--- src/rtl/rf_burst_reader.sv ---
// Streams a contiguous burst of register-file words onto a valid/ready stream,
// absorbing the 1-cycle read latency and consumer back-pressure. Optional RD_CHECKSUM_EN adds a popped-word checksum.
module rf_burst_reader #(
    parameter int DATA_WIDTH = 24,
    parameter int ADDR_DEPTH = 12,
    parameter int LEN_WIDTH  = 13
) (
    input  logic                  clock,
    input  logic                  resetN,
    input  logic                  start,
    input  logic [ADDR_DEPTH-1:0] base_addr,
    input  logic [LEN_WIDTH-1:0]  length,
    output logic                  busy,
    output logic                  done,
    output logic [ADDR_DEPTH-1:0] rf_address,
    output logic                  rf_en_read,
    output logic                  rf_en_write,
    input  logic [DATA_WIDTH-1:0] rf_data_in,
    output logic [DATA_WIDTH-1:0] out_data,
    output logic                  out_valid,
    input  logic                  out_ready,
    output logic [1:0]            state_dbg
`ifdef RD_CHECKSUM_EN
    ,
    output logic [DATA_WIDTH-1:0] checksum
`endif
);

    // Stream handshake: a word transfers on any rising edge where out_valid and
    // out_ready are both high; out_valid never drops and out_data never changes
    // while the word is waiting for out_ready.

    typedef enum logic [1:0] {
        IDLE  = 2'd0,
        READ  = 2'd1,
        DRAIN = 2'd2,
        DONE  = 2'd3
    } state_t;

    state_t                state_q, state_d;
    logic [ADDR_DEPTH-1:0] base_q;
    logic [LEN_WIDTH-1:0]  len_q;
    logic [LEN_WIDTH-1:0]  issued_q;
    logic                  inflight_q;
    logic [DATA_WIDTH-1:0] buf_q [2];
    logic                  rd_ptr_q, wr_ptr_q;
    logic [1:0]            occ_q;

    logic       accept;
    logic       issue;
    logic       push;
    logic       pop;
    logic       last_issue;
    logic [1:0] occ_next;
    logic [2:0] credit_sum;
    logic [2:0] credit_lim;

    assign accept = (state_q == IDLE) && start;
    assign push   = inflight_q;
    assign pop    = out_valid && out_ready;

    // Occupancy plus the read still in flight must leave room after this cycle's pop.
    assign credit_sum = {1'b0, occ_q} + {2'b00, inflight_q};
    assign credit_lim = 3'd1 + {2'b00, pop};
    assign issue      = (state_q == READ) && (issued_q < len_q) && (credit_sum <= credit_lim);
    assign last_issue = issue && ((issued_q + LEN_WIDTH'(1)) == len_q);

    always_comb begin
        occ_next = occ_q;
        if (push && !pop) begin
            occ_next = occ_q + 2'd1;
        end else if (pop && !push) begin
            occ_next = occ_q - 2'd1;
        end
    end

    always_comb begin
        state_d = state_q;
        case (state_q)
            IDLE: begin
                if (start) begin
                    state_d = (length != '0) ? READ : DONE;
                end
            end
            READ: begin
                if (last_issue) begin
                    state_d = DRAIN;
                end
            end
            // Leave on the edge that empties the buffer so done follows the last pop directly.
            DRAIN: begin
                if (!inflight_q && (occ_next == 2'd0)) begin
                    state_d = DONE;
                end
            end
            DONE: begin
                state_d = IDLE;
            end
            default: begin
                state_d = IDLE;
            end
        endcase
    end

    always_ff @(posedge clock or negedge resetN) begin
        if (!resetN) begin
            state_q <= IDLE;
        end else begin
            state_q <= state_d;
        end
    end

    always_ff @(posedge clock or negedge resetN) begin
        if (!resetN) begin
            base_q     <= '0;
            len_q      <= '0;
            issued_q   <= '0;
            inflight_q <= 1'b0;
        end else begin
            inflight_q <= issue;
            if (accept) begin
                base_q   <= base_addr;
                len_q    <= length;
                issued_q <= '0;
            end else if (issue) begin
                issued_q <= issued_q + LEN_WIDTH'(1);
            end
        end
    end

    // Two-entry FIFO; rf_data_in is only captured in the cycle after a read was issued.
    always_ff @(posedge clock or negedge resetN) begin
        if (!resetN) begin
            buf_q[0] <= '0;
            buf_q[1] <= '0;
            rd_ptr_q <= 1'b0;
            wr_ptr_q <= 1'b0;
            occ_q    <= 2'd0;
        end else begin
            if (push) begin
                buf_q[wr_ptr_q] <= rf_data_in;
                wr_ptr_q        <= ~wr_ptr_q;
            end
            if (pop) begin
                rd_ptr_q <= ~rd_ptr_q;
            end
            occ_q <= occ_next;
        end
    end

`ifdef RD_CHECKSUM_EN
    always_ff @(posedge clock or negedge resetN) begin
        if (!resetN) begin
            checksum <= '0;
        end else if (accept) begin
            checksum <= '0;
        end else if (pop) begin
            checksum <= checksum + out_data;
        end
    end
`endif

    assign rf_en_read  = issue;
    assign rf_address  = issue ? (base_q + issued_q[ADDR_DEPTH-1:0]) : '0;
    assign rf_en_write = 1'b0;
    assign out_valid   = (occ_q != 2'd0);
    assign out_data    = buf_q[rd_ptr_q];
    assign busy        = (state_q == READ) || (state_q == DRAIN);
    assign done        = (state_q == DONE);
    assign state_dbg   = state_q;

endmodule
--- config.mk ---
export PLATFORM = asap7
export DESIGN_NAME = rf_burst_reader
export DESIGN_NICKNAME = d
export VERILOG_FILES = /design/src/rtl/rf_burst_reader.sv
export SDC_FILE = /design/constraint.sdc
export NUM_CORES = 1
export LEC_CHECK = 0
export ABC_AREA = 1
export BUFFER_PORTS_ARGS = -buffer_cell BUFx2_ASAP7_75t_R
export CORE_AREA = 0.5 0.5 12.8 19.1
export CORNER = TC
export DETAILED_ROUTE_END_ITERATION = 6
export DIE_AREA = 0 0 13.3 19.6
export PLACE_DENSITY = 0.7
export SYNTH_ARGS = -nofsm -noshare
export SYNTH_HDL_FRONTEND = slang
export SYNTH_SLANG_ARGS = --single-unit
--- constraint.sdc ---
# times in ps, capacitances in fF
create_clock -name clock -period 660 [get_ports clock]
set_input_delay 66 -clock clock [delete_from_list [all_inputs] [get_ports clock]]
set_output_delay 66 -clock clock [all_outputs]
set_load 0.5 [all_outputs]
Word level (Yosys, flattened, before mapping). Index checks and enable logic that the tools add are counted.

Bits in registers: 93. Bits of input ports: 53.

$add $sub $neg: 6. Order comparisons: 5. Eq/ne operators: 7. Muxes and demuxes: 16. Bitwise logic cells: 4. Reduce and logical (&&, ||, !) cells: 18.

Operators by type and width (number): $mux W24 (4); $bwmux W48 (1); $mux W13 (2); $demux W24 S1 (1); $add A13 B1 Y13 const B (1); $eq A13 B13 Y1 (1); $lt A13 B13 Y1 (1); $reduce_bool A13 Y1 (1); $add A12 B12 Y12 (1); $mux W12 (1); $mux W2 (6); $logic_and A1 B1 Y1 (9); $pmux W2 S4 (1); $ne A2 B2 Y1 const B (3); $eq A2 B2 Y1 const B (2); $ge A2 B2 Y1 const B (2); $logic_not A2 Y1 (2); $not A1 Y2 (2); $reduce_bool A2 Y1 (2); $add A2 B1 Y3 (1); $le A3 B2 Y1 (1); $reduce_and A3 Y1 (1); $add A1 B1 Y2 const A (1); $add A2 B1 Y2 const B (1); 6 further kinds (8).

Logic depth before layout (Yosys ltp). Gate-level depths: netlist of run 1.

Depth after elaboration: 9. Mapped depth: 13. Depth with buffers taken out: 12.

Worst setup path before layout of run 1. Ideal clock, no wire load.

Path type: register to output. From: reg issued_q[0]. To: out rf_address[10]. Data arrival time: 369.9 ps. Data required time: 594.0 ps. Path slack: 224.1 ps. Cell stages (with the launch flop): 13. Buffers on the path: 1. Cell sequence: DFFASRHQNx1 -> BUFx6f -> OR2x4 -> FAx1 -> INVx1 -> FAx1 -> FAx1 -> OR2x2 -> NAND3x1 -> OAI21x1 -> OA21x2 -> AOI21x1 -> OA21x2.

Longest elaborated chain between the ends: 4. Elaborated cells between the ends (all ways): 5. Those cells by class: add/sub: 1; order compare: 1; mux: 1; reduce/logical: 2.

Ends and longest elaborated chain: start: declaration (RTL line 43) `logic [LEN_WIDTH-1:0] issued_q;`; start signal: assignment (RTL line 126) `issued_q <= issued_q + LEN_WIDTH'(1);`; $lt A13 B13 Y1 (RTL line 65) `assign issue = (state_q == READ) && (issued_q < len_q) && (credit_sum <= credit_lim);`; $logic_and A1 B1 Y1 (2 in series) (RTL line 65); $mux W12 (*) (RTL line 164) `assign rf_address = issue ? (base_q + issued_q[ADDR_DEPTH-1:0]) : '0;`; end: declaration (RTL line 15) `output logic [ADDR_DEPTH-1:0] rf_address,`.

Mark *: on every way between the ends. The rest lies on a longest branch, timed or not.

Final worst setup path of run 1.
From: reg issued_q[0]. To: out rf_address[8].

The elaborated chain is that of the path after synthesis.

==> reports/metrics.yaml, run 1 <==
track_usage_pct: 7.40
path_cells: "OR2x4 -> FAx1 -> INVx1 -> FAx1 -> FAx1 -> OR2x2 -> NAND3x1 -> OAI21x1 -> INVx1 -> AOI21x1 -> AOI21x1 -> OA21x2 -> BUFx2"
crit_buf_inv: 3
fin_crit_sh_pct: 86.6
grt_pass1_wl_um: 2470
dr_total_vias: 5423
r2r-start: "issued_q[4]$_DFFE_PN0P_"
period_minus_slack_ps: 572
layout_common_cells: "93 x DFFASRHQNx1, 93 x TIEHIx1, 93 x BUFx2"
tns_ps: 0
timing.fmax_mhz: 1750
arrival_ps: 506
grt-ovfl-total: 0
gp_congestion: 0.533
nNetsFinal: 824
synth_xor_area_share_pct: 5.76
synth.area.top_cells: "DFFASRHQNx1 42%, NAND2x1 7.8%, NOR2x1 7.3%"
io_buffer_count: 94
ys_seq_area_share_pct: 41.9
initial_core_util_pct: 37.4
dpl.hpwl_um: 1130
diodes: 0
worstPathMaxFanout: 7
relSlewSlack_pct: 26.5
vias_per_cell: 5.97
cts_setup_buffers: 0
syn_area_um2: 84.1
finalHoldViolations: 0
drtAntennaViolNets: 0
dr.first_iter.drc_count: 114
core_um2: 225
cts_tree: "built"
routed_wl_um: 1520
grt_max_degree: 53
avgSynthCellArea_um2: 0.141
cp-end-kind: "output pin"
die-area_um2: 261
slew_violations: 0
clock-sinks: 93
clockBufferDepth: 2
crit_top_cell: "FAx1"
timing.final.setup_violations: 0
h-tree-depth: 3
clock-root-buffer: "BUFx4"
fill_cells: 1180
final_util_pct: 43.9
cp_top_family: "adder cells"
cp.required_ps: 594
rsz0062_at_grt: "false"
startpoint_type: "register"
synth_cell_types: 39
worstSkewPairLatency_ps: 68
synth_compound_area_share_pct: 20.9
dr.pass1.iters: 3
worstMarginPinSlew_ps: 235
io_pins: 96
yosys_warnings: 1
grt_pass1_vias: 5373
path_class: "register to output pin"
vdd_ir_drop_max_mv: 2.12
cts_hold_buf: 0
synth_adder_area_share_pct: 1.20
clk_pin_slew_ps: 28
leakagePower_uw: 0.0647
cts-resized-gates: 0
status: "finished clean"
hp-class: "primary input to async pin"
synth-seq-cells: 93
numCtsBuffers: 9
yosys.area.top_type: "DFFASRHQNx1"
hold_slack_ps: 8.80
cp_slowest_stage_delay_ps: 93
multiInputGateArea_um2: 43.6
cap_violations: 0
die_height_um: 19.6
drc: 0
yosys.area_share.simple_pct: 24.0
cpMaxStageDelayCell: "DFFASRHQNx1"
worstSetupStartpoint: "issued_q[0]$_DFFE_PN0P_"
register_area_um2: 35.3
synth_comb_area_leader: "simple AND/OR/NAND/NOR gates"
die_x_um: 13.3
row_count: 68
synth_top_cell_area_share_pct: 41.9
layout-drive-gt1-share_pct: 33.1
synth_cells: 597
skew_ps: 5.58
detail_route.wl_per_cell_um: 1.68
power_density_nw_per_um2: 10400
area_growth_pct: 17.6
## state kept, by name, indices dropped and copies added (netlist names)
signal and cells:
buf_q 48, issued_q 13, len_q 13, base_q 12
occ_q 2, state_dbg 2, inflight_q 1, rd_ptr_q 1
wr_ptr_q 1
## layout make-up
cell class                 count  area share [%]
tie                           94            4.16
timing repair buffer         100            7.47
inverter                      55            2.48
tap                          136            4.01
multi-input combinational    415            44.1
clock buffer                  14            1.93
clock inverter                 2           0.221
sequential                    93            35.6
## per-layer routing
metal	GRT usage, %	part of all wire, %	wire, um
M2	14.8	35	526
M3	16.7	56	850
M4	1.78	6.0	92
M5	2.56	3.6	55
M6	0	0	0
M7	0	0	0
## path summary, 6_finish.rpt
path / end / slack, ps / cells after the start
min in group clock: base_q[2]$_DFFE_PN0P_ / 13 / 2
worst min register to register: issued_q[12]$_DFFE_PN0P_ / 64 / 1
worst max-delay path: rf_address[8] / 88 / 13
max in group asynchronous: buf_q[29]$_DFFE_PN0P_ / 516 / 2
worst min-delay path: base_q[5]$_DFFE_PN0P_ / 9 / 1
worst max register to register: issued_q[7]$_DFFE_PN0P_ / 241 / 11
## logic make-up (layout without fill, tap and decap cells)
kind of cell | Yosys count | in the layout
other cells | 2 | 94
flops | 93 | 93
buf+inv | 87 | 171
xor+xnor | 30 | 30
simple gates | 216 | 216
compound gates | 163 | 163
fa+ha+maj | 6 | 6
## cells in the mapped netlist, drive strengths merged
cell type / instances
OR3: 2
AOI221: 1
NAND3: 9
XNOR2: 11
AND3: 6
AND2: 36
AOI21: 40
OR2: 5
OR4: 3
OR5: 1
OA21: 54
OAI22: 6
INV: 55
OAI21: 19
MAJ: 3
NOR3: 1
AO22: 1
DFFASRHQN: 93
OA22: 1
NAND2: 79
AO21: 35
TIELO: 1
AOI22: 3
OA211: 3
AND4: 1
XOR2: 19
BUF: 32
FA: 3
NOR2: 73
TIEHI: 1
## where the power goes
| group | internal [uW] | leakage (uW) | switching [uW] | total (uW) |
|---|---|---|---|---|
| Combinational | 282 | 0.0454 | 272 | 554 |
| Sequential | 275 | 0.0165 | 86.0 | 361 |
| Clock | 56.9 | 0.00282 | 56.8 | 114 |
| Total | 614 | 0.0647 | 415 | 1030 |
## per-stage QoR
stage          power (uW)  area [um^2]  worst slack [ps]  std cells
2_1_floorplan         831         88.1               224        689
3_3_place_gp          920         96.8               171        893
3_5_place_dp          923         96.8               166        893
4_1_cts              1040         98.9              86.7        909
5_1_grt              1070         98.9              67.4        909
6_report             1030         98.9              88.3        909
(Power assumes the default switching activity.)
==> inputs of run 2 (changes only) <==
--- a/config.mk
+++ b/config.mk
@@ -11,7 +11,9 @@
 export CORNER = TC
 export DETAILED_ROUTE_END_ITERATION = 6
 export DIE_AREA = 0 0 13.3 19.6
+export MAX_ROUTING_LAYER = M5
 export PLACE_DENSITY = 0.7
 export SYNTH_ARGS = -nofsm -noshare
 export SYNTH_HDL_FRONTEND = slang
 export SYNTH_SLANG_ARGS = --single-unit
+export TNS_END_PERCENT = 30
==> run 2 against run 1 <==
  * Worst hold slack worse by 0.80 ps
  * Clock power is 5% lower
  * Sequential power increased by 2%
  * Die area unchanged
  * Register-to-register slack worse by 2 ps
  * Count of clock-buffer cells in the layout decreased by 1
  * Power decreased by 0.61%
  * Utilization fell by 0.10 points
  * First-iteration DRC count shrank 22%
  * Final cell count shrank 0.11%
  * Global-route usage rose by 2.3 points
  * Setup slack better by 6.2 ps
==> reports/metrics.yaml, run 2 (synthesis results as in run 1) <==
status: "finished clean"  # unchanged
numCtsBuffers: 9  # unchanged
multiInputGateArea_um2: 43.6  # unchanged
placed_cell_area_um2: 96.7  # was 96.8 um^2
cell_internal_pwr_uw: 607  # was 614 uW
initial_core_util_pct: 37.4  # unchanged
clock-root-buffer: "BUFx4"  # unchanged
io_pins: 96  # unchanged
gp_congestion: 0.585  # was 0.533
finalHoldViolations: 0  # unchanged
dr.pass1.iters: 2  # was 3
seq_power_share_pct: 35.9  # was 35.1%
vias_per_cell: 6.03  # was 5.97
pwr-share-comb_pct: 53.5  # was 53.9%
slew_violations: 0  # unchanged
skew_ps: 5.11  # was 5.58 ps
worstMarginPinSlew_ps: 236  # was 235 ps
cts-resized-gates: 0  # unchanged
die_height_um: 19.6  # unchanged
timing.fmax_mhz: 1770  # was 1750 MHz
cp-end-kind: "output pin"  # unchanged
grt_pass1_vias: 5364  # was 5373
period_minus_slack_ps: 566  # was 572 ps
fill_cells: 1203  # was 1180
relSlewSlack_pct: 26.4  # was 26.5%
drtAntennaViolNets: 0  # unchanged
dpl.hpwl_um: 1120  # was 1130 um
top_register: "buf_q"  # unchanged
area_growth_pct: 17.4  # was 17.6%
path_class: "register to output pin"  # unchanged
startpoint_type: "register"  # unchanged
cap_violations: 0  # unchanged
reg_top3: "buf_q: 48 flops, issued_q: 13 flops, len_q: 13 flops"  # unchanged
vdd_ir_drop_max_mv: 1.87  # was 2.12 mV
dr.first_iter.drc_count: 89  # was 114
net-switching-power_uw: 415  # about the same
clockBufferDepth: 2  # unchanged
hp-class: "primary input to async pin"  # unchanged
core_um2: 225  # unchanged
power_density_nw_per_um2: 10400  # about the same
path_cells: "OR2x4 -> FAx1 -> INVx1 -> FAx1 -> FAx1 -> OR2x2 -> NAND3x1 -> OAI21x1 -> INVx1 -> AOI21x1 -> AOI21x1 -> OA21x2 -> BUFx2"  # unchanged
drc: 0  # unchanged
die_x_um: 13.3  # unchanged
swShare_pct: 40.6  # was 40.3%
crit_buf_inv: 3  # unchanged
rsz0062_at_grt: "false"  # unchanged
grt_pass1_wl_um: 2480  # was 2470 um
cp_slowest_stage_delay_ps: 92  # was 93 ps
dr_total_vias: 5479  # was 5423
timing.final.setup_violations: 0  # unchanged
cp.required_ps: 594  # about the same
diodes: 0  # unchanged
h-tree-depth: 3  # unchanged
largest_reg_flops: 48  # unchanged
die-area_um2: 261  # unchanged
cts_setup_buffers: 0  # unchanged
tns_ps: 0  # unchanged
register_area_um2: 35.3  # unchanged
cts_tree: "built"  # unchanged
crit_top_cell: "FAx1"  # unchanged
nNetsFinal: 823  # was 824
io_buffer_count: 94  # unchanged
worstPathMaxFanout: 7  # unchanged
cpMaxStageDelayCell: "DFFASRHQNx1"  # unchanged
layout_common_cells: "93 x DFFASRHQNx1, 93 x TIEHIx1, 93 x BUFx2"  # unchanged
cts_hold_buf: 0  # unchanged
clk_pin_slew_ps: 28  # about the same
clock-sinks: 93  # unchanged
grt-ovfl-total: 0  # unchanged
row_count: 68  # unchanged
layout-drive-gt1-share_pct: 33.0  # was 33.1%
cp_top_family: "adder cells"  # unchanged
leakagePower_uw: 0.0643  # was 0.0647 uW
fin_crit_sh_pct: 85.7  # was 86.6%
routed_wl_um: 1530  # was 1520 um
worstSkewPairLatency_ps: 68  # about the same
detail_route.wl_per_cell_um: 1.68  # about the same
grt_max_degree: 53  # unchanged
p_clk_share_pct: 10.6  # was 11.1%
arrival_ps: 500  # was 506 ps
track_usage_pct: 9.67  # was 7.40%
fin_area_um2: 98.7  # was 98.9 um^2
run 2: power groups by stage:
stage               logic (uW)  registers (uW)  clock network (uW)
floorplan                  483             348                   0
global placement           547             373                   0
detailed placement         549             373                   0
CTS                        551             368                 111
global route               577             374                 116
finish                     547             367                 108
run 2: layout make-up:
cell class / count / share of cell area (%)
clock buffers: 13 / 1.73
flip-flops and latches: 93 / 35.7
inverters: 55 / 2.48
repair buffers: 99 / 7.40
clock inverters: 3 / 0.281
multi-input cells: 415 / 44.2
well taps: 136 / 4.02
tie cells: 94 / 4.17
run 2: per-layer routing:
metal  share of wire (%)  vias up  GRT usage (%)  routed length [um]
M6                     0        0              -                   0
M2                    35     3039           14.7                 535
M4                   5.6       57           1.36                  85
M3                    55      229           16.7                 839
M7                     0        -              -                   0
M1                     -     2154              -                   -
M5                   4.3        0           3.20                  66
run 2: path summary, 6_finish.rpt:
kind,start,to,slack (ps),cells past startpoint
min reg2reg,issued_q[12]$_DFFE_PN0P_,issued_q[12]$_DFFE_PN0P_,63,1
max,issued_q[0]$_DFFE_PN0P_,rf_address[8],94,13
max in group asynchronous,resetN,buf_q[33]$_DFFE_PN0P_,523,2
min,resetN,base_q[5]$_DFFE_PN0P_,8,1
max reg2reg,issued_q[4]$_DFFE_PN0P_,issued_q[11]$_DFFE_PN0P_,239,12
min in group clock,base_addr[4],base_q[4]$_DFFE_PN0P_,13,2
run 2: stage by stage:
step                      hold WS (ps)  util [%]  cells  worst slack (ps)  power (uW)
after detailed placement          64.4      43.0    892               167         922
after CTS                         12.3      43.8    908              89.3        1030
after floorplan                   44.8         -    689               224         831
after global placement            63.7      43.0    892               171         919
after global routing              7.31      43.8    908              67.7        1070
final                             8.00      43.8    908              94.4        1020
